Note: the PDK is modified. The flow below ran on ASAP7 with modified .lib files, in which the cells' delays, pin capacitances and power were randomly rescaled. The results are therefore not those of the original ASAP7. The other PDK files (.lef, .gds, wire RC) are unchanged.

<file path="config.mk">
export PLATFORM = asap7
export DESIGN_NAME = core_mdu_sequencer
export DESIGN_NICKNAME = d
export VERILOG_FILES = /design/src/rtl/core_mdu_sequencer.sv
export SDC_FILE = /design/constraint.sdc
export NUM_CORES = 1
export LEC_CHECK = 0
export ABC_AREA = 0
export CAP_MARGIN = 40
export CORE_AREA = 1 1 13.2 22.4
export CORNER = WC
export DETAILED_ROUTE_END_ITERATION = 10
export DIE_AREA = 0 0 14.2 23.4
export DONT_BUFFER_PORTS = 1
export MAX_ROUTING_LAYER = M5
export PLACE_DENSITY = 0.73
export SETUP_SLACK_MARGIN = 50.0
export SYNTH_ARGS = -nofsm -noshare
export SYNTH_HDL_FRONTEND = slang
export SYNTH_SLANG_ARGS = --single-unit
export WC_NLDM_LIB_FILES = /design/modified/asap7sc7p5t_AO_RVT_SS_nldm_211120.lib /design/modified/asap7sc7p5t_INVBUF_RVT_SS_nldm_220122.lib /design/modified/asap7sc7p5t_OA_RVT_SS_nldm_211120.lib /design/modified/asap7sc7p5t_SIMPLE_RVT_SS_nldm_211120.lib /design/modified/asap7sc7p5t_SEQ_RVT_SS_nldm_220123.lib
</file>
<file path="constraint.sdc">
# times in ps, capacitances in fF
create_clock -name g_clk -period 1473 [get_ports g_clk]
set_input_delay 294.6 -clock g_clk [delete_from_list [all_inputs] [get_ports g_clk]]
set_output_delay 294.6 -clock g_clk [all_outputs]
set_load 10 [all_outputs]
</file>
<file path="src/rtl/core_mdu_sequencer.sv">
// Request/response sequencer for a multi-cycle multiply/divide unit.
// Handles divide-by-zero locally, bounds MDU wait with a timeout, and flushes the MDU after each use.
module core_mdu_sequencer #(
  parameter int XLEN    = 64,
  parameter int TIMEOUT = 200
) (
  input  logic            g_clk,
  input  logic            g_resetn,
  input  logic            flush,
  input  logic            req_valid,
  output logic            req_ready,
  input  logic [2:0]      req_op,
  input  logic            req_word,
  input  logic [XLEN-1:0] req_rs1,
  input  logic [XLEN-1:0] req_rs2,
  output logic            rsp_valid,
  input  logic            rsp_ready,
  output logic [XLEN-1:0] rsp_rd,
  output logic            rsp_err,
  output logic            mdu_valid,
  output logic            mdu_flush,
  output logic            mdu_op_mul,
  output logic            mdu_op_mulh,
  output logic            mdu_op_mulhsu,
  output logic            mdu_op_mulhu,
  output logic            mdu_op_div,
  output logic            mdu_op_divu,
  output logic            mdu_op_rem,
  output logic            mdu_op_remu,
  output logic            mdu_op_word,
  output logic [XLEN-1:0] mdu_rs1,
  output logic [XLEN-1:0] mdu_rs2,
  input  logic            mdu_ready,
  input  logic [XLEN-1:0] mdu_rd
);

  localparam int CNT_W = $clog2(TIMEOUT + 1);

  typedef enum logic [1:0] {IDLE, RUN, DONE, CLEAR} state_t;

  state_t            state, state_nxt;
  logic [2:0]        op_q;
  logic              word_q;
  logic              fast_q;
  logic [CNT_W-1:0]  cnt;
  logic              accept;
  logic              div_zero;
  logic              fast_path;
  logic              timeout_hit;

  // Divide-by-zero result: quotient is all ones, remainder is the dividend.
  function automatic logic [XLEN-1:0] fast_result(input logic [2:0] op, input logic word,
                                                  input logic [XLEN-1:0] rs1);
    if (!op[1])
      return '1;
    else if (word)
      return {{(XLEN-32){rs1[31]}}, rs1[31:0]};
    else
      return rs1;
  endfunction

  assign accept      = req_valid && req_ready;
  assign div_zero    = req_word ? (req_rs2[31:0] == 32'd0) : (req_rs2 == '0);
  assign fast_path   = req_op[2] && div_zero;
  assign timeout_hit = (cnt == CNT_W'(TIMEOUT - 1));

  always_ff @(posedge g_clk or negedge g_resetn) begin
    if (!g_resetn) state <= IDLE;
    else           state <= state_nxt;
  end

  always_comb begin
    state_nxt = state;
    case (state)
      IDLE:  if (accept) state_nxt = fast_path ? DONE : RUN;
      RUN:   if (flush) state_nxt = CLEAR;
             else if (mdu_ready || timeout_hit) state_nxt = DONE;
      DONE:  if (flush) state_nxt = CLEAR;
             else if (rsp_ready) state_nxt = fast_q ? IDLE : CLEAR;
      CLEAR: state_nxt = flush ? CLEAR : IDLE;
      default: state_nxt = IDLE;
    endcase
  end

  // req_ready is also gated by reset so it reads 0 while reset is held.
  always_comb begin
    req_ready     = (state == IDLE) && !flush && g_resetn;
    rsp_valid     = (state == DONE);
    mdu_valid     = (state == RUN);
    mdu_flush     = flush || (state == CLEAR);
    mdu_op_mul    = 1'b0;
    mdu_op_mulh   = 1'b0;
    mdu_op_mulhsu = 1'b0;
    mdu_op_mulhu  = 1'b0;
    mdu_op_div    = 1'b0;
    mdu_op_divu   = 1'b0;
    mdu_op_rem    = 1'b0;
    mdu_op_remu   = 1'b0;
    mdu_op_word   = 1'b0;
    if (state == RUN) begin
      mdu_op_word = word_q;
      case (op_q)
        3'd0: mdu_op_mul    = 1'b1;
        3'd1: mdu_op_mulh   = 1'b1;
        3'd2: mdu_op_mulhsu = 1'b1;
        3'd3: mdu_op_mulhu  = 1'b1;
        3'd4: mdu_op_div    = 1'b1;
        3'd5: mdu_op_divu   = 1'b1;
        3'd6: mdu_op_rem    = 1'b1;
        default: mdu_op_remu = 1'b1;
      endcase
    end
  end

  always_ff @(posedge g_clk or negedge g_resetn) begin
    if (!g_resetn) begin
      op_q    <= '0;
      word_q  <= 1'b0;
      fast_q  <= 1'b0;
      mdu_rs1 <= '0;
      mdu_rs2 <= '0;
      cnt     <= '0;
      rsp_rd  <= '0;
      rsp_err <= 1'b0;
    end else begin
      if (accept) begin
        op_q    <= req_op;
        word_q  <= req_word;
        mdu_rs1 <= req_rs1;
        mdu_rs2 <= req_rs2;
        fast_q  <= fast_path;
        cnt     <= '0;
        if (fast_path) begin
          rsp_rd  <= fast_result(req_op, req_word, req_rs1);
          rsp_err <= 1'b0;
        end
      end
      if (state == RUN) begin
        if (cnt != CNT_W'(TIMEOUT)) cnt <= cnt + 1'b1;
        if (!flush && mdu_ready) begin
          rsp_rd  <= mdu_rd;
          rsp_err <= 1'b0;
        end else if (!flush && timeout_hit) begin
          rsp_rd  <= '0;
          rsp_err <= 1'b1;
        end
      end
    end
  end

endmodule

</file>
<file path="asap7_excerpts/config.mk">
# Some lines of asap7/config.mk
# The design's config.mk overrides what is set with ?=.
export DONT_USE_CELLS          = *x1p*_ASAP7* *xp*_ASAP7*
export DONT_USE_CELLS          += SDF* ICG*
export IO_PLACER_H             ?= M4
export IO_PLACER_V             ?= M5
export MIN_ROUTING_LAYER       ?= M2
export MIN_CLK_ROUTING_LAYER   ?= M4
export MAX_ROUTING_LAYER       ?= M7
</file>
<file path="asap7_excerpts/tech.lef">
# Some lines of asap7/lef/asap7_tech_1x_201209.lef
LAYER M1
  TYPE ROUTING ;
  DIRECTION VERTICAL ;
  PITCH 0.036 ;
  WIDTH 0.018 ;
END M1
LAYER M2
  TYPE ROUTING ;
  DIRECTION HORIZONTAL ;
  WIDTH 0.018 ;
  PITCH 0.045 0.036 ;
END M2
LAYER M3
  TYPE ROUTING ;
  DIRECTION VERTICAL ;
  PITCH 0.036 ;
  WIDTH 0.018 ;
END M3
LAYER M4
  TYPE ROUTING ;
  DIRECTION HORIZONTAL ;
  PITCH 0.048 ;
  WIDTH 0.024 ;
END M4
LAYER M5
  TYPE ROUTING ;
  DIRECTION VERTICAL ;
  PITCH 0.048 ;
  WIDTH 0.024 ;
END M5
LAYER M6
  TYPE ROUTING ;
  DIRECTION HORIZONTAL ;
  PITCH 0.064 ;
  WIDTH 0.032 ;
END M6
LAYER M7
  TYPE ROUTING ;
  DIRECTION VERTICAL ;
  PITCH 0.064 ;
  WIDTH 0.032 ;
  TYPE ROUTING ;
  DIRECTION VERTICAL ;
END M7
# Some lines of asap7/lef/asap7sc7p5t_28_R_1x_220121a.lef
SITE asap7sc7p5t
  CLASS CORE ;
  SIZE 0.054 BY 0.270 ;
END asap7sc7p5t
</file>
<file path="asap7_excerpts/setRC.tcl">
# Some lines of asap7/setRC.tcl
# kohm/um and fF/um, for estimates until the routed wires are extracted.
set_layer_rc -layer M2 -resistance 4.62311E-02 -capacitance 1.84542E-01
set_layer_rc -layer M3 -resistance 3.63251E-02 -capacitance 1.53955E-01
set_layer_rc -layer M4 -resistance 2.03083E-02 -capacitance 1.89434E-01
set_layer_rc -layer M5 -resistance 1.93005E-02 -capacitance 1.71593E-01
set_layer_rc -layer M6 -resistance 1.18619E-02 -capacitance 1.76146E-01
set_layer_rc -layer M7 -resistance 1.25311E-02 -capacitance 1.47030E-01
set_wire_rc -signal -resistance 3.23151E-02 -capacitance 1.73323E-01
set_wire_rc -clock -resistance 5.13971E-02 -capacitance 1.44549E-01
</file>
<file path="asap7_excerpts/modified/cells.lib">
/* modified .lib (not the original values) */
/* An excerpt, not the whole library; the values are the modified ones that the flow read. Cells:
   for some kinds of gate, the type with the most instances after synthesis of the first run. It
   also covers part of the worst setup path after layout of the first run. Delay tables are given
   for some arcs of that path, cut to the rows and columns near its slews and loads. Further tables
   are examples, with their first few index points only. Units and nominal conditions, the same in
   each file, are given once. Everything else is left out. */
/* /design/modified/asap7sc7p5t_AO_RVT_SS_nldm_211120.lib (modified) */
library (asap7sc7p5t_AO_RVT_SS_nldm_211120) {
  delay_model : table_lookup;
  capacitive_load_unit (1,ff);
  leakage_power_unit : "1pW";
  time_unit : "1ps";
  voltage_unit : "1V";
  input_threshold_pct_fall : 50;
  input_threshold_pct_rise : 50;
  nom_voltage : 0.63;
  output_threshold_pct_fall : 50;
  output_threshold_pct_rise : 50;
  slew_lower_threshold_pct_fall : 10;
  slew_lower_threshold_pct_rise : 10;
  slew_upper_threshold_pct_fall : 90;
  slew_upper_threshold_pct_rise : 90;
  lu_table_template (delay_template_7x7_x1) {
    variable_1 : input_net_transition;
    variable_2 : total_output_net_capacitance;
  }
  power_lut_template (power_template_7x7_x1) {
    variable_1 : input_transition_time;
    variable_2 : total_output_net_capacitance;
  }
  cell (AO21x1_ASAP7_75t_R) {
    area : 0.08748;
    leakage_power () {
      value : 1132.85;
    }
    pin (Y) {
      direction : output;
      function : "(A1 * A2) + (B)";
      max_capacitance : 46.08;
      timing () {
        related_pin : "A1";
        timing_sense : positive_unate;
        timing_type : combinational;
        cell_rise (delay_template_7x7_x1) {
          index_1 ("5, 10");
          index_2 ("0.72, 1.44");
          values ( \
            "35.5691, 43.1379", \
            "37.3893, 44.9626" \
          );
        }
      }
      internal_power () {
        related_pin : "B";
        when : "(!A1 * !A2)";
        rise_power (power_template_7x7_x1) {
          index_1 ("5, 10, 20");
          index_2 ("0.72, 1.44, 2.88");
          values ( \
            "0.120548, 0.124503, 0.127525", \
            "0.117057, 0.121164, 0.124472", \
            "0.110636, 0.114271, 0.118386" \
          );
        }
      }
    }
    pin (A1) {
      direction : input;
      capacitance : 0.715163;
      rise_capacitance : 0.715163;
      fall_capacitance : 0.704813;
    }
    pin (A2) {
      direction : input;
      capacitance : 0.73427;
      rise_capacitance : 0.733939;
      fall_capacitance : 0.73427;
    }
    pin (B) {
      direction : input;
      capacitance : 0.735506;
      rise_capacitance : 0.730224;
      fall_capacitance : 0.735506;
    }
  }
}
/* /design/modified/asap7sc7p5t_INVBUF_RVT_SS_nldm_220122.lib (modified) */
library (asap7sc7p5t_INVBUF_RVT_SS_nldm_211120) {
  lu_table_template (delay_template_7x7_x1) {
    variable_1 : input_net_transition;
    variable_2 : total_output_net_capacitance;
  }
  cell (BUFx2_ASAP7_75t_R) {
    area : 0.0729;
    leakage_power () {
      value : 1056.1;
    }
    pin (Y) {
      direction : output;
      function : "A";
      max_capacitance : 92.16;
      timing () {
        related_pin : "A";
        timing_sense : positive_unate;
        timing_type : combinational;
        cell_rise (delay_template_7x7_x1) {
          index_1 ("5, 10, 20");
          index_2 ("1.44, 2.88, 5.76");
          values ( \
            "30.0207, 36.5369, 48.4194", \
            "32.3542, 38.8995, 50.6598", \
            "36.7733, 43.2596, 55.1531" \
          );
        }
      }
    }
    pin (A) {
      direction : input;
      capacitance : 0.5065;
      rise_capacitance : 0.5065;
      fall_capacitance : 0.506375;
    }
  }
  cell (INVx1_ASAP7_75t_R) {
    area : 0.04374;
    leakage_power () {
      value : 417.223;
    }
    pin (Y) {
      direction : output;
      function : "!A";
      max_capacitance : 46.08;
    }
    pin (A) {
      direction : input;
      capacitance : 0.71767;
      rise_capacitance : 0.71767;
      fall_capacitance : 0.716859;
    }
  }
  cell (INVx2_ASAP7_75t_R) {
    area : 0.05832;
    pin (Y) {
      direction : output;
      function : "!A";
      max_capacitance : 92.16;
      timing () {
        related_pin : "A";
        timing_sense : negative_unate;
        timing_type : combinational;
        cell_rise (delay_template_7x7_x1) {
          index_1 ("40, 80");
          index_2 ("11.52, 23.04, 46.08");
          values ( \
            "71.942, 120.646, 217.739", \
            "92.3157, 140.753, 237.543" \
          );
        }
      }
    }
    pin (A) {
      direction : input;
      capacitance : 1.37561;
      rise_capacitance : 1.37561;
      fall_capacitance : 1.37349;
    }
  }
  cell (INVx4_ASAP7_75t_R) {
    area : 0.08748;
    pin (Y) {
      direction : output;
      function : "!A";
      max_capacitance : 184.32;
      timing () {
        related_pin : "A";
        timing_sense : negative_unate;
        timing_type : combinational;
        cell_rise (delay_template_7x7_x1) {
          index_1 ("80, 160, 320");
          index_2 ("5.76, 11.52");
          values ( \
            "46.1413, 64.9858", \
            "61.0254, 87.388", \
            "80.5999, 116.772" \
          );
        }
      }
    }
    pin (A) {
      direction : input;
      capacitance : 2.69197;
      rise_capacitance : 2.69197;
      fall_capacitance : 2.6896;
    }
  }
}
/* /design/modified/asap7sc7p5t_OA_RVT_SS_nldm_211120.lib (modified) */
library (asap7sc7p5t_OA_RVT_SS_nldm_211120) {
  lu_table_template (delay_template_7x7_x1) {
    variable_1 : input_net_transition;
    variable_2 : total_output_net_capacitance;
  }
  cell (OA21x2_ASAP7_75t_R) {
    area : 0.10206;
    leakage_power () {
      value : 1322.71;
    }
    pin (Y) {
      direction : output;
      function : "(A1 * B) + (A2 * B)";
      max_capacitance : 92.16;
      timing () {
        related_pin : "A1";
        timing_sense : positive_unate;
        timing_type : combinational;
        cell_rise (delay_template_7x7_x1) {
          index_1 ("5, 10, 20");
          index_2 ("1.44, 2.88");
          values ( \
            "28.9894, 34.5595", \
            "30.4593, 36.0371", \
            "33.7735, 39.3247" \
          );
        }
      }
    }
    pin (A1) {
      direction : input;
      capacitance : 0.723337;
      rise_capacitance : 0.716747;
      fall_capacitance : 0.723337;
    }
    pin (A2) {
      direction : input;
      capacitance : 0.765523;
      rise_capacitance : 0.765523;
      fall_capacitance : 0.764424;
    }
    pin (B) {
      direction : input;
      capacitance : 0.749567;
      rise_capacitance : 0.749567;
      fall_capacitance : 0.741021;
    }
  }
}
/* /design/modified/asap7sc7p5t_SIMPLE_RVT_SS_nldm_211120.lib (modified) */
library (asap7sc7p5t_SIMPLE_RVT_SS_nldm_211120) {
  lu_table_template (delay_template_7x7_x1) {
    variable_1 : input_net_transition;
    variable_2 : total_output_net_capacitance;
  }
  power_lut_template (power_template_7x7_x1) {
    variable_1 : input_transition_time;
    variable_2 : total_output_net_capacitance;
  }
  cell (AND2x2_ASAP7_75t_R) {
    area : 0.08748;
    leakage_power () {
      value : 858.215;
    }
    pin (Y) {
      direction : output;
      function : "(A * B)";
      max_capacitance : 92.16;
      internal_power () {
        related_pin : "B";
        rise_power (power_template_7x7_x1) {
          index_1 ("5, 10, 20");
          index_2 ("1.44, 2.88, 5.76");
          values ( \
            "0.176337, 0.18402, 0.190844", \
            "0.17418, 0.181355, 0.188365", \
            "0.169671, 0.176315, 0.182935" \
          );
        }
      }
    }
    pin (A) {
      direction : input;
      capacitance : 0.519095;
      rise_capacitance : 0.519095;
      fall_capacitance : 0.507099;
    }
    pin (B) {
      direction : input;
      capacitance : 0.56885;
      rise_capacitance : 0.56827;
      fall_capacitance : 0.56885;
    }
  }
  cell (AND4x1_ASAP7_75t_R) {
    area : 0.10206;
    pin (Y) {
      direction : output;
      function : "(A * B * C * D)";
      max_capacitance : 46.08;
      timing () {
        related_pin : "D";
        timing_sense : positive_unate;
        timing_type : combinational;
        cell_rise (delay_template_7x7_x1) {
          index_1 ("160, 320");
          index_2 ("2.88, 5.76, 11.52");
          values ( \
            "70.5174, 87.7088, 120.135", \
            "82.219, 99.9346, 132.617" \
          );
        }
      }
    }
    pin (A) {
      direction : input;
      capacitance : 0.641551;
      rise_capacitance : 0.640787;
      fall_capacitance : 0.641551;
    }
    pin (B) {
      direction : input;
      capacitance : 0.592692;
      rise_capacitance : 0.592692;
      fall_capacitance : 0.582473;
    }
    pin (C) {
      direction : input;
      capacitance : 0.588478;
      rise_capacitance : 0.588478;
      fall_capacitance : 0.576483;
    }
    pin (D) {
      direction : input;
      capacitance : 0.610718;
      rise_capacitance : 0.610718;
      fall_capacitance : 0.59717;
    }
  }
  cell (NAND2x1_ASAP7_75t_R) {
    area : 0.08748;
    leakage_power () {
      value : 703.731;
    }
    pin (Y) {
      direction : output;
      function : "(!A) + (!B)";
      max_capacitance : 46.08;
    }
    pin (A) {
      direction : input;
      capacitance : 1.42434;
      rise_capacitance : 1.42434;
      fall_capacitance : 1.37433;
    }
    pin (B) {
      direction : input;
      capacitance : 1.42364;
      rise_capacitance : 1.4235;
      fall_capacitance : 1.42364;
    }
  }
  cell (NAND2x2_ASAP7_75t_R) {
    area : 0.1458;
    pin (Y) {
      direction : output;
      function : "(!A) + (!B)";
      max_capacitance : 92.16;
      timing () {
        related_pin : "B";
        timing_sense : negative_unate;
        timing_type : combinational;
        cell_fall (delay_template_7x7_x1) {
          index_1 ("80, 160, 320");
          index_2 ("5.76, 11.52, 23.04");
          values ( \
            "34.8993, 48.8815, 71.0638", \
            "45.9127, 65.3844, 93.8948", \
            "59.4225, 86.0946, 124.828" \
          );
        }
      }
    }
    pin (A) {
      direction : input;
      capacitance : 2.75848;
      rise_capacitance : 2.75848;
      fall_capacitance : 2.66471;
    }
    pin (B) {
      direction : input;
      capacitance : 2.94286;
      rise_capacitance : 2.94286;
      fall_capacitance : 2.93931;
    }
  }
  cell (NOR2x1_ASAP7_75t_R) {
    area : 0.08748;
    leakage_power () {
      value : 852.094;
    }
    pin (Y) {
      direction : output;
      function : "(!A * !B)";
      max_capacitance : 46.08;
      timing () {
        related_pin : "A";
        timing_sense : negative_unate;
        timing_type : combinational;
        cell_rise (delay_template_7x7_x1) {
          index_1 ("5, 10");
          index_2 ("0.72, 1.44, 2.88");
          values ( \
            "13.3869, 17.851, 26.6818", \
            "14.9537, 19.4509, 28.318" \
          );
        }
      }
    }
    pin (A) {
      direction : input;
      capacitance : 1.23167;
      rise_capacitance : 1.19615;
      fall_capacitance : 1.23167;
    }
    pin (B) {
      direction : input;
      capacitance : 1.25191;
      rise_capacitance : 1.25191;
      fall_capacitance : 1.24965;
    }
  }
  cell (OR2x2_ASAP7_75t_R) {
    area : 0.08748;
    leakage_power () {
      value : 1068.67;
    }
    pin (Y) {
      direction : output;
      function : "(A) + (B)";
      max_capacitance : 92.16;
      timing () {
        related_pin : "A";
        timing_sense : positive_unate;
        timing_type : combinational;
        cell_rise (delay_template_7x7_x1) {
          index_1 ("5, 10");
          index_2 ("1.44, 2.88, 5.76");
          values ( \
            "21.9989, 26.4737, 34.5727", \
            "23.5869, 28.0575, 36.1819" \
          );
        }
      }
    }
    pin (A) {
      direction : input;
      capacitance : 0.624405;
      rise_capacitance : 0.613329;
      fall_capacitance : 0.624405;
    }
    pin (B) {
      direction : input;
      capacitance : 0.642604;
      rise_capacitance : 0.642604;
      fall_capacitance : 0.641276;
    }
  }
  cell (TIEHIx1_ASAP7_75t_R) {
    area : 0.04374;
    leakage_power () {
      value : 0.643256;
    }
    pin (H) {
      direction : output;
      function : "1";
    }
  }
}
/* /design/modified/asap7sc7p5t_SEQ_RVT_SS_nldm_220123.lib (modified) */
library (asap7sc7p5t_SEQ_RVT_SS_nldm_220123) {
  lu_table_template (delay_template_7x7) {
    variable_1 : input_net_transition;
    variable_2 : total_output_net_capacitance;
  }
  power_lut_template (passive_power_template_7x1) {
    variable_1 : input_transition_time;
  }
  cell (DFFASRHQNx1_ASAP7_75t_R) {
    area : 0.37908;
    leakage_power () {
      value : 2482.72;
    }
    pin (QN) {
      direction : output;
      function : "IQN";
      max_capacitance : 46.08;
      timing () {
        related_pin : "CLK";
        timing_sense : non_unate;
        timing_type : rising_edge;
        cell_fall (delay_template_7x7) {
          index_1 ("20, 40, 80");
          index_2 ("5.76, 11.52, 23.04");
          values ( \
            "124.779, 156.154, 211.984", \
            "131.403, 162.811, 218.624", \
            "142.034, 173.447, 229.21" \
          );
        }
      }
    }
    pin (CLK) {
      direction : input;
      capacitance : 0.594555;
      rise_capacitance : 0.594555;
      fall_capacitance : 0.593753;
      internal_power () {
        when : "(!D * !RESETN * !SETN * !QN)";
        rise_power (passive_power_template_7x1) {
          index_1 ("5, 10");
          values ( \
            "0.252599, 0.250728" \
          );
        }
      }
    }
    pin (D) {
      direction : input;
      capacitance : 0.723101;
      rise_capacitance : 0.723101;
      fall_capacitance : 0.714719;
    }
    pin (RESETN) {
      direction : input;
      capacitance : 0.964514;
      rise_capacitance : 0.964514;
      fall_capacitance : 0.96046;
    }
    pin (SETN) {
      direction : input;
      capacitance : 1.40618;
      rise_capacitance : 1.40618;
      fall_capacitance : 1.40548;
    }
    ff (IQN,IQNN) {
      clear : "!SETN";
      clocked_on : "CLK";
      next_state : "!D";
      preset : "!RESETN";
    }
  }
}
</file>
(results with the modified .lib)
**Use of the excerpt's cells after synthesis of the first run**

Cells by type:

| library cell | count | total area (um^2) |
|---|---|---|
| INVx1 | 250 | 10.935 |
| DFFASRHQNx1 | 208 | 78.849 |
| AO21x1 | 175 | 15.309 |
| AND2x2 | 133 | 11.635 |
| NAND2x1 | 68 | 5.949 |
| BUFx2 | 42 | 3.062 |
| OR2x2 | 37 | 3.237 |
| OA21x2 | 34 | 3.470 |
| AND4x1 | 6 | 0.612 |
| NOR2x1 | 6 | 0.525 |
| INVx2 | 2 | 0.117 |
| NAND2x2 | 1 | 0.146 |
| INVx4 | 1 | 0.087 |
| TIEHIx1 | 1 | 0.044 |
| types not in the excerpt (19) | 141 | 17.715 |
| all cells | 1105 | 151.690 |

**Cell delays on the worst setup path of the routed design of the first run**

Extracted parasitics: loads include the wires, and delays are computed at the effective capacitance, not at the whole load.

- Path type: reg2out
- Clock arrival at the launching flip-flop: 186.6 ps

Arcs:

| library cell | timing arc | edge in and out | input wire delay (ps) | slew at the input (ps) | fanout | output load (fF) | arc delay (ps) | arrival at the output (ps) |
|---|---|---|---|---|---|---|---|---|
| DFFASRHQNx1 | CLK -> QN | rise -> fall | 0.0 | 32.5 | 6 | 8.21 | 141.6 | 328.2 |
| INVx4 | A -> Y | fall -> rise | 1.2 | 110.2 | 8 | 9.44 | 64.8 | 394.2 |
| NAND2x2 | B -> Y | rise -> fall | 1.3 | 86.5 | 7 | 7.60 | 40.1 | 435.6 |
| INVx2 | A -> Y | fall -> rise | 0.6 | 56.7 | 11 | 20.06 | 112.9 | 549.2 |
| AND4x1 | D -> Y | rise -> rise | 1.4 | 208.1 | 1 | 11.19 | 120.9 | 671.5 |

- Arrival time: 673.4 ps
- Required time: 1178.4 ps
- Setup slack: 505.0 ps

(results with the modified .lib)
==> run summary, run 1 <==
Status -> finished, violations left
Failing checks -> slew limit
Asr flop ratio synth -> 100.0%
Top FF cell, synth -> DFFASRHQNx1
Clock Power Share -> 18.4%
GR Overflow Total -> 0
Slew HR -> -144.5%
RSZ-0062 raised after global routing -> no
Net Sw Frac -> 45.33%
Post-synthesis sequential area ratio -> 51.98%
Final number of hold-violating endpoints -> 0
H-tree depth -> 1
Largest net degree at the start of global routing -> 211
Psw -> 421.8 µW
Clock skew -> 15.35 ps
Slew @ Worst Pin -> 782.5 ps
P&R area growth vs syn -> 10.88%
Cell area after placement -> 160.6 µm²
Smallest hold slack -> 77.86 ps
Count leader, synth -> INVx1
Final core utilization -> 65.73%
Share of layout cells above drive strength 1 -> 23.05%
Half-perimeter wire length after placement -> 2756 µm
CP arrival -> 673 ps
Maximum clock frequency -> 1033 MHz
Number of DRC markers in iteration 0 -> 273
Pins Over Slew Limit -> 142
Setup-failing EPs final -> 0
Worst-path fanout max -> 11
Vias in the first global route -> 9593
Via count -> 10422
Routed vias/inst -> 7.109
Leak -> 0.8632 µW
Max Buffers Root-to-Sink -> 3
Tcrit/Tclk final -> 65.71%
Peak VDD IR -> 1.822 mV
Hold WC Path Type -> in -> async
Placeable Area -> 255.9 µm²
Synth warn -> 1
Synth top area cells -> DFFASRHQNx1 52%, AO21x1 10%, AND2x2 7.7%, INVx1 7.2%, NAND2x1 3.9%
Die Wd -> 14.20 µm
Root buffer cell -> BUFx4
Cell taking the most area after synthesis -> DFFASRHQNx1
Ant. Diodes -> 0
Synth top area share -> 51.98%
Combinational power share -> 50.8%
Clk slew on worst S/H paths -> 32 ps
Synthesized area per cell -> 0.1373 µm²
Number of port buffers -> 0
Remaining antenna violation count -> 0
Post-Syn Area -> 151.7 µm²
TritonCTS clock tree -> done
# clock sinks -> 208
Post-CTS sizing -> 0
Die span in y -> 23.40 µm
Nets -> 1492
Area of the die -> 332.3 µm²
Req. time, crit path -> 1178 ps
Syn Inst Count -> 1105
Minimum clock period -> 968.0 ps
Power share of the sequential group -> 30.9%
Pwr Total -> 930.5 µW
First-pass GRT wire length -> 5468 µm
Top-Level Pins -> 408
Routed wire per std cell -> 2.550 µm
Post-CTS setup buffers -> 0
Worst setup path category -> reg -> out
Setup TNS -> 0 ps
Post-route cell area -> 168.2 µm²
Clock latency on the worst-skew pair -> 187 ps
Num CTS Buffers -> 27
Final wirelength -> 3738 µm
Drt drc -> 0
CP Launch Type -> flop
Internal power -> 507.8 µW
Endpoint class of the critical path -> primary output
Pre-Repair DR Iteration Count -> 4
Initial core utilization -> 59.28%
Final Wtd Congestion -> 0.7039
Synth cell types -> 33
Site row count -> 78
Synth Register Bits -> 208
GRT Total Usage -> 17.21%
Max_cap viols -> 0
Hold buffer count at CTS -> 0
Pwr dens -> 5532 nW/µm²
Synth cell count leaders -> 250 x INVx1, 208 x DFFASRHQNx1, 175 x AO21x1
-- per-layer routing --
layer  vias up  wire (µm)  track usage (%)
M3        1023       1661            24.96
M4         243        703            8.787
M6           0          0                -
M1        3653          -                -
M2        5503       1046            25.15
M5           0        327            6.952
M7           -          0                -
-- registers in the layout, indices dropped and copies added, names as in the netlist --
signal / count
state: 2
mdu_rs2: 64
word_q: 1
op_q: 3
fast_q: 1
rsp_err: 1
rsp_rd: 64
mdu_rs1: 64
cnt: 8
-- through the flow --
step                      cells  setup slack, ps
final                      1466            505.0
after global routing       1466            483.1
after CTS                  1466            504.4
after detailed placement   1417            473.2
after global placement     1417            475.5
after floorplan            1312            722.8
-- worst max-delay path, cell delays in order, from the launching register on --
cell         delay, ps
DFFASRHQNx1        142
INVx4               65
NAND2x2             40
INVx2              113
AND4x1             121
-- cell type report --
cell class / count / area [µm²]
Sequential cell: 208 / 78.85
Tie cell: 208 / 9.098
Timing Repair Buffer: 13 / 1.196
Inverter: 253 / 11.14
Multi-Input combinational cell: 579 / 55.77
Tap cell: 156 / 4.549
Fill cell: 1382 / 87.68
Clock buffer: 49 / 7.596
-- power by group through the flow --
stage | clock network, µW | registers [µW] | logic (µW)
finish | 171 | 287 | 472
global route | 177 | 290 | 484
CTS | 172 | 287 | 473
detailed placement | 0 | 290 | 473
global placement | 0 | 289 | 471
floorplan | 0 | 285 | 455
-- placed cells by master, fill, tap and decap left out --
cell type    instances
OR4x1               16
NAND2x2              1
AO21x1             175
TIEHIx1            208
OA21x2              34
AOI22x1             32
DFFASRHQNx1        208
OR2x2               37
BUFx10              10
AO32x1               5
OR5x1                7
BUFx3               17
INVx1              250
BUFx8               24
NOR3x1               1
AND2x2             133
INVx4                1
NAND2x1             68
OR3x1                7
AO211x2              2
OA211x2              3
NOR2x1               6
AO32x2              27
OAI21x1              3
AND5x1               1
AO22x1               1
BUFx2                4
AOI211x1             2
BUFx5                4
AND4x1               6
INVx2                2
BUFx4                3
AND3x1              10
AOI21x1              2
-- worst paths after layout --
check,from,to,slack (ps),cells past startpoint
setup reg to reg,state[0],rsp_rd[10],627,7
setup / recovery,state[0],mdu_op_mul,505,4
hold reg to reg,fast_q,fast_q,86,1
hold / removal,g_resetn,mdu_rs2[14],78,0
max in group asynchronous,g_resetn,rsp_rd[52],1135,0
min in group g_clk,fast_q,fast_q,86,1
-- logic make-up (layout without fill, tap and decap cells) --
logic type             count (synthesis)  count (layout)  synth area share, %
other                                  1             208              0.02884
DFF                                  208             208                51.98
and+or+nand+nor                      293             293                17.35
buffers and inverters                317             315                11.23
AOI/OAI and AO/OA                    286             286                19.42
Power figures use the tool's default switching activity.
==> inputs of run 2 (changes only) <==
--- a/config.mk
+++ b/config.mk
@@ -5,15 +5,15 @@
 export SDC_FILE = /design/constraint.sdc
 export NUM_CORES = 1
 export LEC_CHECK = 0
-export ABC_AREA = 0
+export ABC_AREA = 1
 export CAP_MARGIN = 40
-export CORE_AREA = 1 1 13.2 22.4
+export CORE_AREA = 1 1 13.9 23.7
 export CORNER = WC
 export DETAILED_ROUTE_END_ITERATION = 10
-export DIE_AREA = 0 0 14.2 23.4
+export DIE_AREA = 0 0 14.9 24.7
 export DONT_BUFFER_PORTS = 1
 export MAX_ROUTING_LAYER = M5
-export PLACE_DENSITY = 0.73
+export PLACE_DENSITY = 0.74
 export SETUP_SLACK_MARGIN = 50.0
 export SYNTH_ARGS = -nofsm -noshare
 export SYNTH_HDL_FRONTEND = slang
==> constraint.sdc (replaced) <==
# times in ps, capacitances in fF
create_clock -name g_clk -period 830 [get_ports g_clk]
set_input_delay 166 -clock g_clk [delete_from_list [all_inputs] [get_ports g_clk]]
set_output_delay 166 -clock g_clk [all_outputs]
set_load 10 [all_outputs]
(results with the modified .lib)
==> run 2 against run 1 <==
  * The run still ends with slew limit unresolved
  * Clock skew increased by 0.36 ps
  * Final cell count increased by 9.1%
  * Synthesized cell count increased by 15%
  * Power increased by 74%
  * Largest cell class unchanged
  * Clock power increased by 40%
  * Hold slack got worse by 60 ps
  * Wire length increased by 8.9%
  * Non-clock buffer count increased by 6
==> run summary, run 2 <==
Number of port buffers -> 0 (unchanged)
Placeable Area -> 288.0 µm² (+13%)
Leak -> 0.9116 µW (+5.6%)
Tcrit/Tclk final -> 84.18%
Failing checks -> slew limit
Num CTS Buffers -> 13 (-52%)
CP Launch Type -> flop
Cell area after placement -> 173.6 µm² (+8.1%)
Net Sw Frac -> 50.53% (+5.2 points)
Final wirelength -> 4071 µm (+8.9%)
Peak VDD IR -> 4.150 mV (+130%)
Root buffer cell -> BUFx8
Cell Chain, Critical Path -> INVx1 -> AO21x1
Smallest hold slack -> 17.82 ps (-60.04 ps)
RSZ-0062 raised after global routing -> no
P&R area growth vs syn -> 8.364%
M2 WL -> 1202 µm (+15%)
Placed Cells -> 1576 (+11%)
Fin cells -> 1600 (+9.1%)
Req. time, crit path -> 664 ps (-514 ps)
Synth cell types -> 27 (-18%)
Via count -> 11600 (+11%)
Final Wtd Congestion -> 0.6504 (-7.6%)
Psw -> 816.8 µW (+94%)
Remaining antenna violation count -> 0 (unchanged)
Final number of hold-violating endpoints -> 0 (unchanged)
H-tree depth -> 1 (unchanged)
Largest net degree at the start of global routing -> 134 (-36%)
Half-perimeter wire length after placement -> 2944 µm (+6.8%)
Site row count -> 83 (+6.4%)
Slew HR -> -42.09% (+100 points)
CP arrival -> 533 ps (-141 ps)
Routed wire per std cell -> 2.544 µm (-0.21%)
Number of DRC markers in iteration 0 -> 472 (+73%)
Clock latency on the worst-skew pair -> 148 ps (-39 ps)
Slowest Stage Delay on Critical Path -> 155 ps (+13 ps)
Cell taking the most area after synthesis -> DFFASRHQNx1
Syn Inst Count -> 1270 (+15%)
Top delay family on crit path -> compound AO/OA/AOI/OAI gates
Die Wd -> 14.90 µm (+4.9%)
Biggest regs -> mdu_rs1: 64 flops, mdu_rs2: 64 flops, rsp_rd: 64 flops
Pins Over Slew Limit -> 80 (-44%)
Synth cell count leaders -> 245 x INVx1, 208 x DFFASRHQNx1, 187 x AND3x1
Post-CTS setup buffers -> 0 (unchanged)
GRT Total Usage -> 16.94% (-0.28 points)
Most frequent cells in the layout -> 244 x INVx1, 208 x DFFASRHQNx1, 208 x TIEHIx1, 187 x AND3x1, 150 x NAND2x1
Count leader, synth -> INVx1
Worst reg2reg setup slack -> 184 ps (-442 ps)
# clock sinks -> 208 (unchanged)
Nets -> 1630 (+9.2%)
Power share of the sequential group -> 32.0% (+1.1 points)
Setup TNS -> 0 ps (unchanged)
Status -> finished, violations left
Asr flop ratio synth -> 100.0% (unchanged)
Pre-Repair DR Iteration Count -> 4 (unchanged)
Worst-path fanout max -> 8 (-3)
M3 routed WL -> 1847 µm (+11%)
Minimum clock period -> 698.7 ps
Top FF cell, synth -> DFFASRHQNx1
Die span in y -> 24.70 µm (+5.6%)
Vias in the first global route -> 10374 (+8.1%)
Synthesized area per cell -> 0.1304 µm² (-5.0%)
Synth top area cells -> DFFASRHQNx1 48%, AND3x1 9.9%, OAI21x1 9.4%, NAND2x1 7.9%, AO21x1 7.3%
Routed vias/inst -> 7.250 (+2.0%)
Synth top area share -> 47.61% (-4.4 points)
Synth warn -> 1 (unchanged)
Slew @ Worst Pin -> 454.7 ps (-327.8 ps)
CP max-delay cell -> AO21x1
Worst setup path category -> reg -> out
Max_cap viols -> 0 (unchanged)
WL M4 -> 747 µm (+6.3%)
Final core utilization -> 62.31% (-3.4 points)
Pwr dens -> 9008 nW/µm² (+63%)
Crit path buf inv count -> 1 (-1)
Clock skew -> 15.72 ps (+0.3650 ps)
TritonCTS clock tree -> done
Post-route cell area -> 179.5 µm² (+6.7%)
Internal power -> 798.9 µW (+57%)
GR Overflow Total -> 0 (unchanged)
Clock Power Share -> 14.9% (-3.5 points)
Max Buffers Root-to-Sink -> 3 (unchanged)
Drt drc -> 0 (unchanged)
Initial core utilization -> 57.50% (-1.8 points)
Setup-failing EPs final -> 0 (unchanged)
Hold buffer count at CTS -> 1 (+1)
Most common cell after layout, fill and taps aside -> INVx1
Post-Syn Area -> 165.6 µm² (+9.2%)
Fillers -> 1564 (+13%)
Hold WC Path Type -> in -> reg
Clk slew on worst S/H paths -> 40 ps (+8 ps)
Endpoint class of the critical path -> primary output
Post-synthesis sequential area ratio -> 47.61% (-4.4 points)
Area of the die -> 368.0 µm² (+11%)
First-pass GRT wire length -> 6063 µm (+11%)
Synth Register Bits -> 208 (unchanged)
Top-Level Pins -> 408 (unchanged)
Ant. Diodes -> 0 (unchanged)
Maximum clock frequency -> 1431 MHz
Share of layout cells above drive strength 1 -> 4.881% (-18 points)
Combinational power share -> 53.1% (+2.3 points)
-- run 2: power by group through the flow --
stage	registers [µW]	logic [µW]	clock network (µW)
detailed placement	524	853	0
global placement	523	849	0
finish	517	859	240
CTS	518	857	242
global route	523	881	248
floorplan	518	814	0
-- run 2: per-layer routing --
metal  part of all wire (%)  vias up  GRT usage (%)
M1                        -     4080              -
M2                       30     6092          26.76
M3                       45     1194          24.92
M4                       18      234          7.801
M5                      6.7        0          4.956
M6                        0        0              -
M7                        0        -              -
-- run 2: worst paths after layout --
kind | start | end | depth (start not counted)
max | state[1] | mdu_flush | 2
min | mdu_rd[0] | rsp_rd[0] | 2
max reg2reg | state[1] | rsp_rd[30] | 7
min reg2reg | cnt[2] | cnt[2] | 2
max in group asynchronous | g_resetn | mdu_rs1[2] | 1
min in group asynchronous | g_resetn | mdu_rs1[55] | 1
-- run 2: through the flow --
step	total power, µW	worst slack [ps]
6_report	1617	131.3
5_1_grt	1652	114.6
4_1_cts	1617	124.3
3_5_place_dp	1378	146.5
3_3_place_gp	1372	147.7
2_1_floorplan	1332	266.4
-- run 2: cell type report --
class	instances	area, µm²	share of cell area, %
Sequential cell	208	78.85	43.94
Multi-Input combinational cell	728	68.06	37.93
Inverter	250	11.07	6.167
Tie cell	208	9.098	5.070
Clock buffer	20	4.928	2.746
Tap cell	166	4.841	2.697
Timing Repair Buffer	19	2.522	1.406
Clock inverter	1	0.08748	0.04875
-- run 2: kinds of logic after synthesis --
logic type	Yosys count	synth area share, %
buffers and inverters	333	11.26
AOI/OAI and AO/OA	281	17.29
DFF	208	47.61
other	1	0.02641
and+or+nand+nor	447	23.81
==> inputs of run 3 (changes only) <==
--- a/config.mk
+++ b/config.mk
@@ -7,13 +7,13 @@
 export LEC_CHECK = 0
 export ABC_AREA = 1
 export CAP_MARGIN = 40
-export CORE_AREA = 1 1 13.9 23.7
+export CORE_AREA = 1 1 13.7 23.3
 export CORNER = WC
 export DETAILED_ROUTE_END_ITERATION = 10
-export DIE_AREA = 0 0 14.9 24.7
+export DIE_AREA = 0 0 14.7 24.3
 export DONT_BUFFER_PORTS = 1
 export MAX_ROUTING_LAYER = M5
-export PLACE_DENSITY = 0.74
+export PLACE_DENSITY = 0.73
 export SETUP_SLACK_MARGIN = 50.0
 export SYNTH_ARGS = -nofsm -noshare
 export SYNTH_HDL_FRONTEND = slang
==> constraint.sdc (replaced) <==
# times in ps, capacitances in fF
create_clock -name g_clk -period 690 [get_ports g_clk]
set_input_delay 138 -clock g_clk [delete_from_list [all_inputs] [get_ports g_clk]]
set_output_delay 138 -clock g_clk [all_outputs]
set_load 10 [all_outputs]
(results with the modified .lib)
==> run 3 against run 2 <==
  * Critical endpoint is now mdu_op_div
  * Die area fell by 2.9%
  * Critical path type unchanged
  * Combinational power rose by 21%
  * Via count up 2.9%
  * The run ends with hold timing unresolved
  * Sequential cell count stayed put
  * Sequential share of layout area down 1.4 points
  * Global-route usage grew 0.79 points
==> run summary, run 3 (synthesized netlist as in run 2, its figures left out) <==
Biggest regs -> mdu_rs1: 64 flops, mdu_rs2: 64 flops, rsp_rd: 64 flops
Die Wd -> 14.70 µm (-1.3%)
CP arrival -> 486 ps (-47 ps)
Final Wtd Congestion -> 0.6711 (+3.2%)
Worst reg2reg path depth -> 6 (-1)
Setup TNS -> 0 ps (unchanged)
Slew @ Worst Pin -> 301.0 ps (-153.7 ps)
GR Overflow Total -> 0 (unchanged)
Vias in the first global route -> 10822 (+4.3%)
Site row count -> 82 (-1.2%)
Ant. Diodes -> 0 (unchanged)
Endpoint class of the critical path -> primary output
Routed vias/inst -> 7.151 (-1.4%)
Most frequent cells in the layout -> 243 x INVx1, 208 x DFFASRHQNx1, 208 x TIEHIx1, 179 x AND3x1, 150 x NAND2x1
Hold WC Path Type -> in -> async
Req. time, crit path -> 552 ps (-112 ps)
Max_cap viols -> 0 (unchanged)
Hold buffer count at CTS -> 64 (+63)
Remaining antenna violation count -> 0 (unchanged)
Post-CTS setup buffers -> 0 (unchanged)
First-pass GRT wire length -> 6128 µm (+1.1%)
Failing checks -> hold timing
Maximum clock frequency -> 1604 MHz
Worst reg2reg setup slack -> 98 ps (-86 ps)
Root buffer cell -> BUFx8
Pre-Repair DR Iteration Count -> 4 (unchanged)
Top-Level Pins -> 408 (unchanged)
Most common cell after layout, fill and taps aside -> INVx1
Slowest Stage Delay on Critical Path -> 133 ps (-22 ps)
Area of the die -> 357.2 µm² (-2.9%)
Slew HR -> 5.952% (+48 points)
Placeable Area -> 279.8 µm² (-2.9%)
Max Buffers Root-to-Sink -> 3 (unchanged)
Number of DRC markers in iteration 0 -> 358 (-24%)
Number of port buffers -> 0 (unchanged)
Tcrit/Tclk final -> 90.38%
Drt drc -> 0 (unchanged)
Peak VDD IR -> 4.339 mV (+4.5%)
Reg-to-reg startpoint -> state[0]
Worst-path fanout max -> 7 (-1)
Cell Chain, Critical Path -> INVx3 -> AND3x1 -> AND3x2
Share of layout cells above drive strength 1 -> 10.09% (+5.2 points)
Fillers -> 1535 (-1.9%)
Worst r2r dst -> rsp_rd[6]
Clock skew -> 14.96 ps (-0.7554 ps)
Leak -> 0.9770 µW (+7.2%)
CP Launch Type -> flop
Initial core utilization -> 59.19% (+1.7 points)
Routed wire per std cell -> 2.463 µm (-3.2%)
Minimum clock period -> 623.6 ps
Clock latency on the worst-skew pair -> 150 ps (+2 ps)
Die span in y -> 24.30 µm (-1.6%)
P&R area growth vs syn -> 11.96%
RSZ-0062 raised after global routing -> no
Pwr dens -> 10520 nW/µm² (+17%)
TritonCTS clock tree -> done
H-tree depth -> 1 (unchanged)
CP max-delay cell -> DFFASRHQNx1
Via count -> 11942 (+2.9%)
Setup-failing EPs final -> 0 (unchanged)
Clk slew on worst S/H paths -> 35 ps (-6 ps)
Largest net degree at the start of global routing -> 210 (+57%)
Top delay family on crit path -> simple AND/OR/NAND/NOR gates
Worst setup path category -> reg -> out
Nets -> 1703 (+4.5%)
Final number of hold-violating endpoints -> 194 (+194)
Num CTS Buffers -> 13 (unchanged)
GRT Total Usage -> 17.73% (+0.79 points)
# clock sinks -> 208 (unchanged)
Final wirelength -> 4114 µm (+1.1%)
Crit path buf inv count -> 1 (unchanged)
Half-perimeter wire length after placement -> 3039 µm (+3.2%)
Smallest hold slack -> -46.11 ps (-63.93 ps)
Pins Over Slew Limit -> 0 (-100%)
Status -> finished, violations left
run 3: area by class of cell:
cell class / instances / area [µm²] / area share (%)
multi-input combinational: 728 / 68.19 / 36.78
timing repair buffer: 92 / 8.136 / 4.388
inverter: 250 / 11.08 / 5.977
clock buffer: 18 / 4.870 / 2.627
tie: 208 / 9.098 / 4.907
tap: 164 / 4.782 / 2.579
sequential: 208 / 78.85 / 42.53
clock inverter: 2 / 0.3937 / 0.2123
run 3: metal layers:
metal  wire [µm]  GRT usage (%)  up-vias
M6             0              -        0
M5           276          5.151        0
M3          1886          26.63     1153
M1             -              -     4225
M4           755          7.115      210
M2          1196          28.34     6354
M7             0              -        -
run 3: metrics by stage:
step,setup slack [ps],std cells,area (µm²),power [µW],utilization (%)
6_report,66.37,1670,185.4,1950,66.27
5_1_grt,51.09,1670,185.4,1991,66.27
4_1_cts,64.43,1670,185.4,1955,66.27
3_5_place_dp,85.68,1586,175.3,1659,62.67
3_3_place_gp,103.1,1586,175.3,1652,62.67
2_1_floorplan,163.7,1477,174.7,1602,-
run 3: repair_timing:
action,4_1_cts,5_1_grt
gates resized for setup,10,0
endpoints found under the hold margin,272,208
setup endpoints to repair,9,0
run 3: worst register-to-register path, stage delays in order, from the launching register on:
cell and delay, ps:
DFFASRHQNx1 133, INVx3 64, AND2x4 60, AND3x1 69, BUFx5 129, NAND2x1 77
OAI21x1 21
run 3: how the worst max path moves through the flow:
stage	start	to	slack [ps]	cells after the start
detailed placement	g_resetn	rsp_rd[6]	86	8
floorplan	req_valid	rsp_rd[10]	164	9
CTS	state[1]	mdu_flush	64	2
finish	state[0]	mdu_op_div	66	3
global route	state[0]	mdu_op_div	51	3
global placement	g_resetn	rsp_rd[15]	103	8
run 3: report_power, final:
group	leakage, µW	switching (µW)	internal (µW)	total, µW
combinational	0.627	810	226	1040
sequential	0.290	55.5	566	622
clock	0.0604	115	176	291
total	0.977	981	968	1950
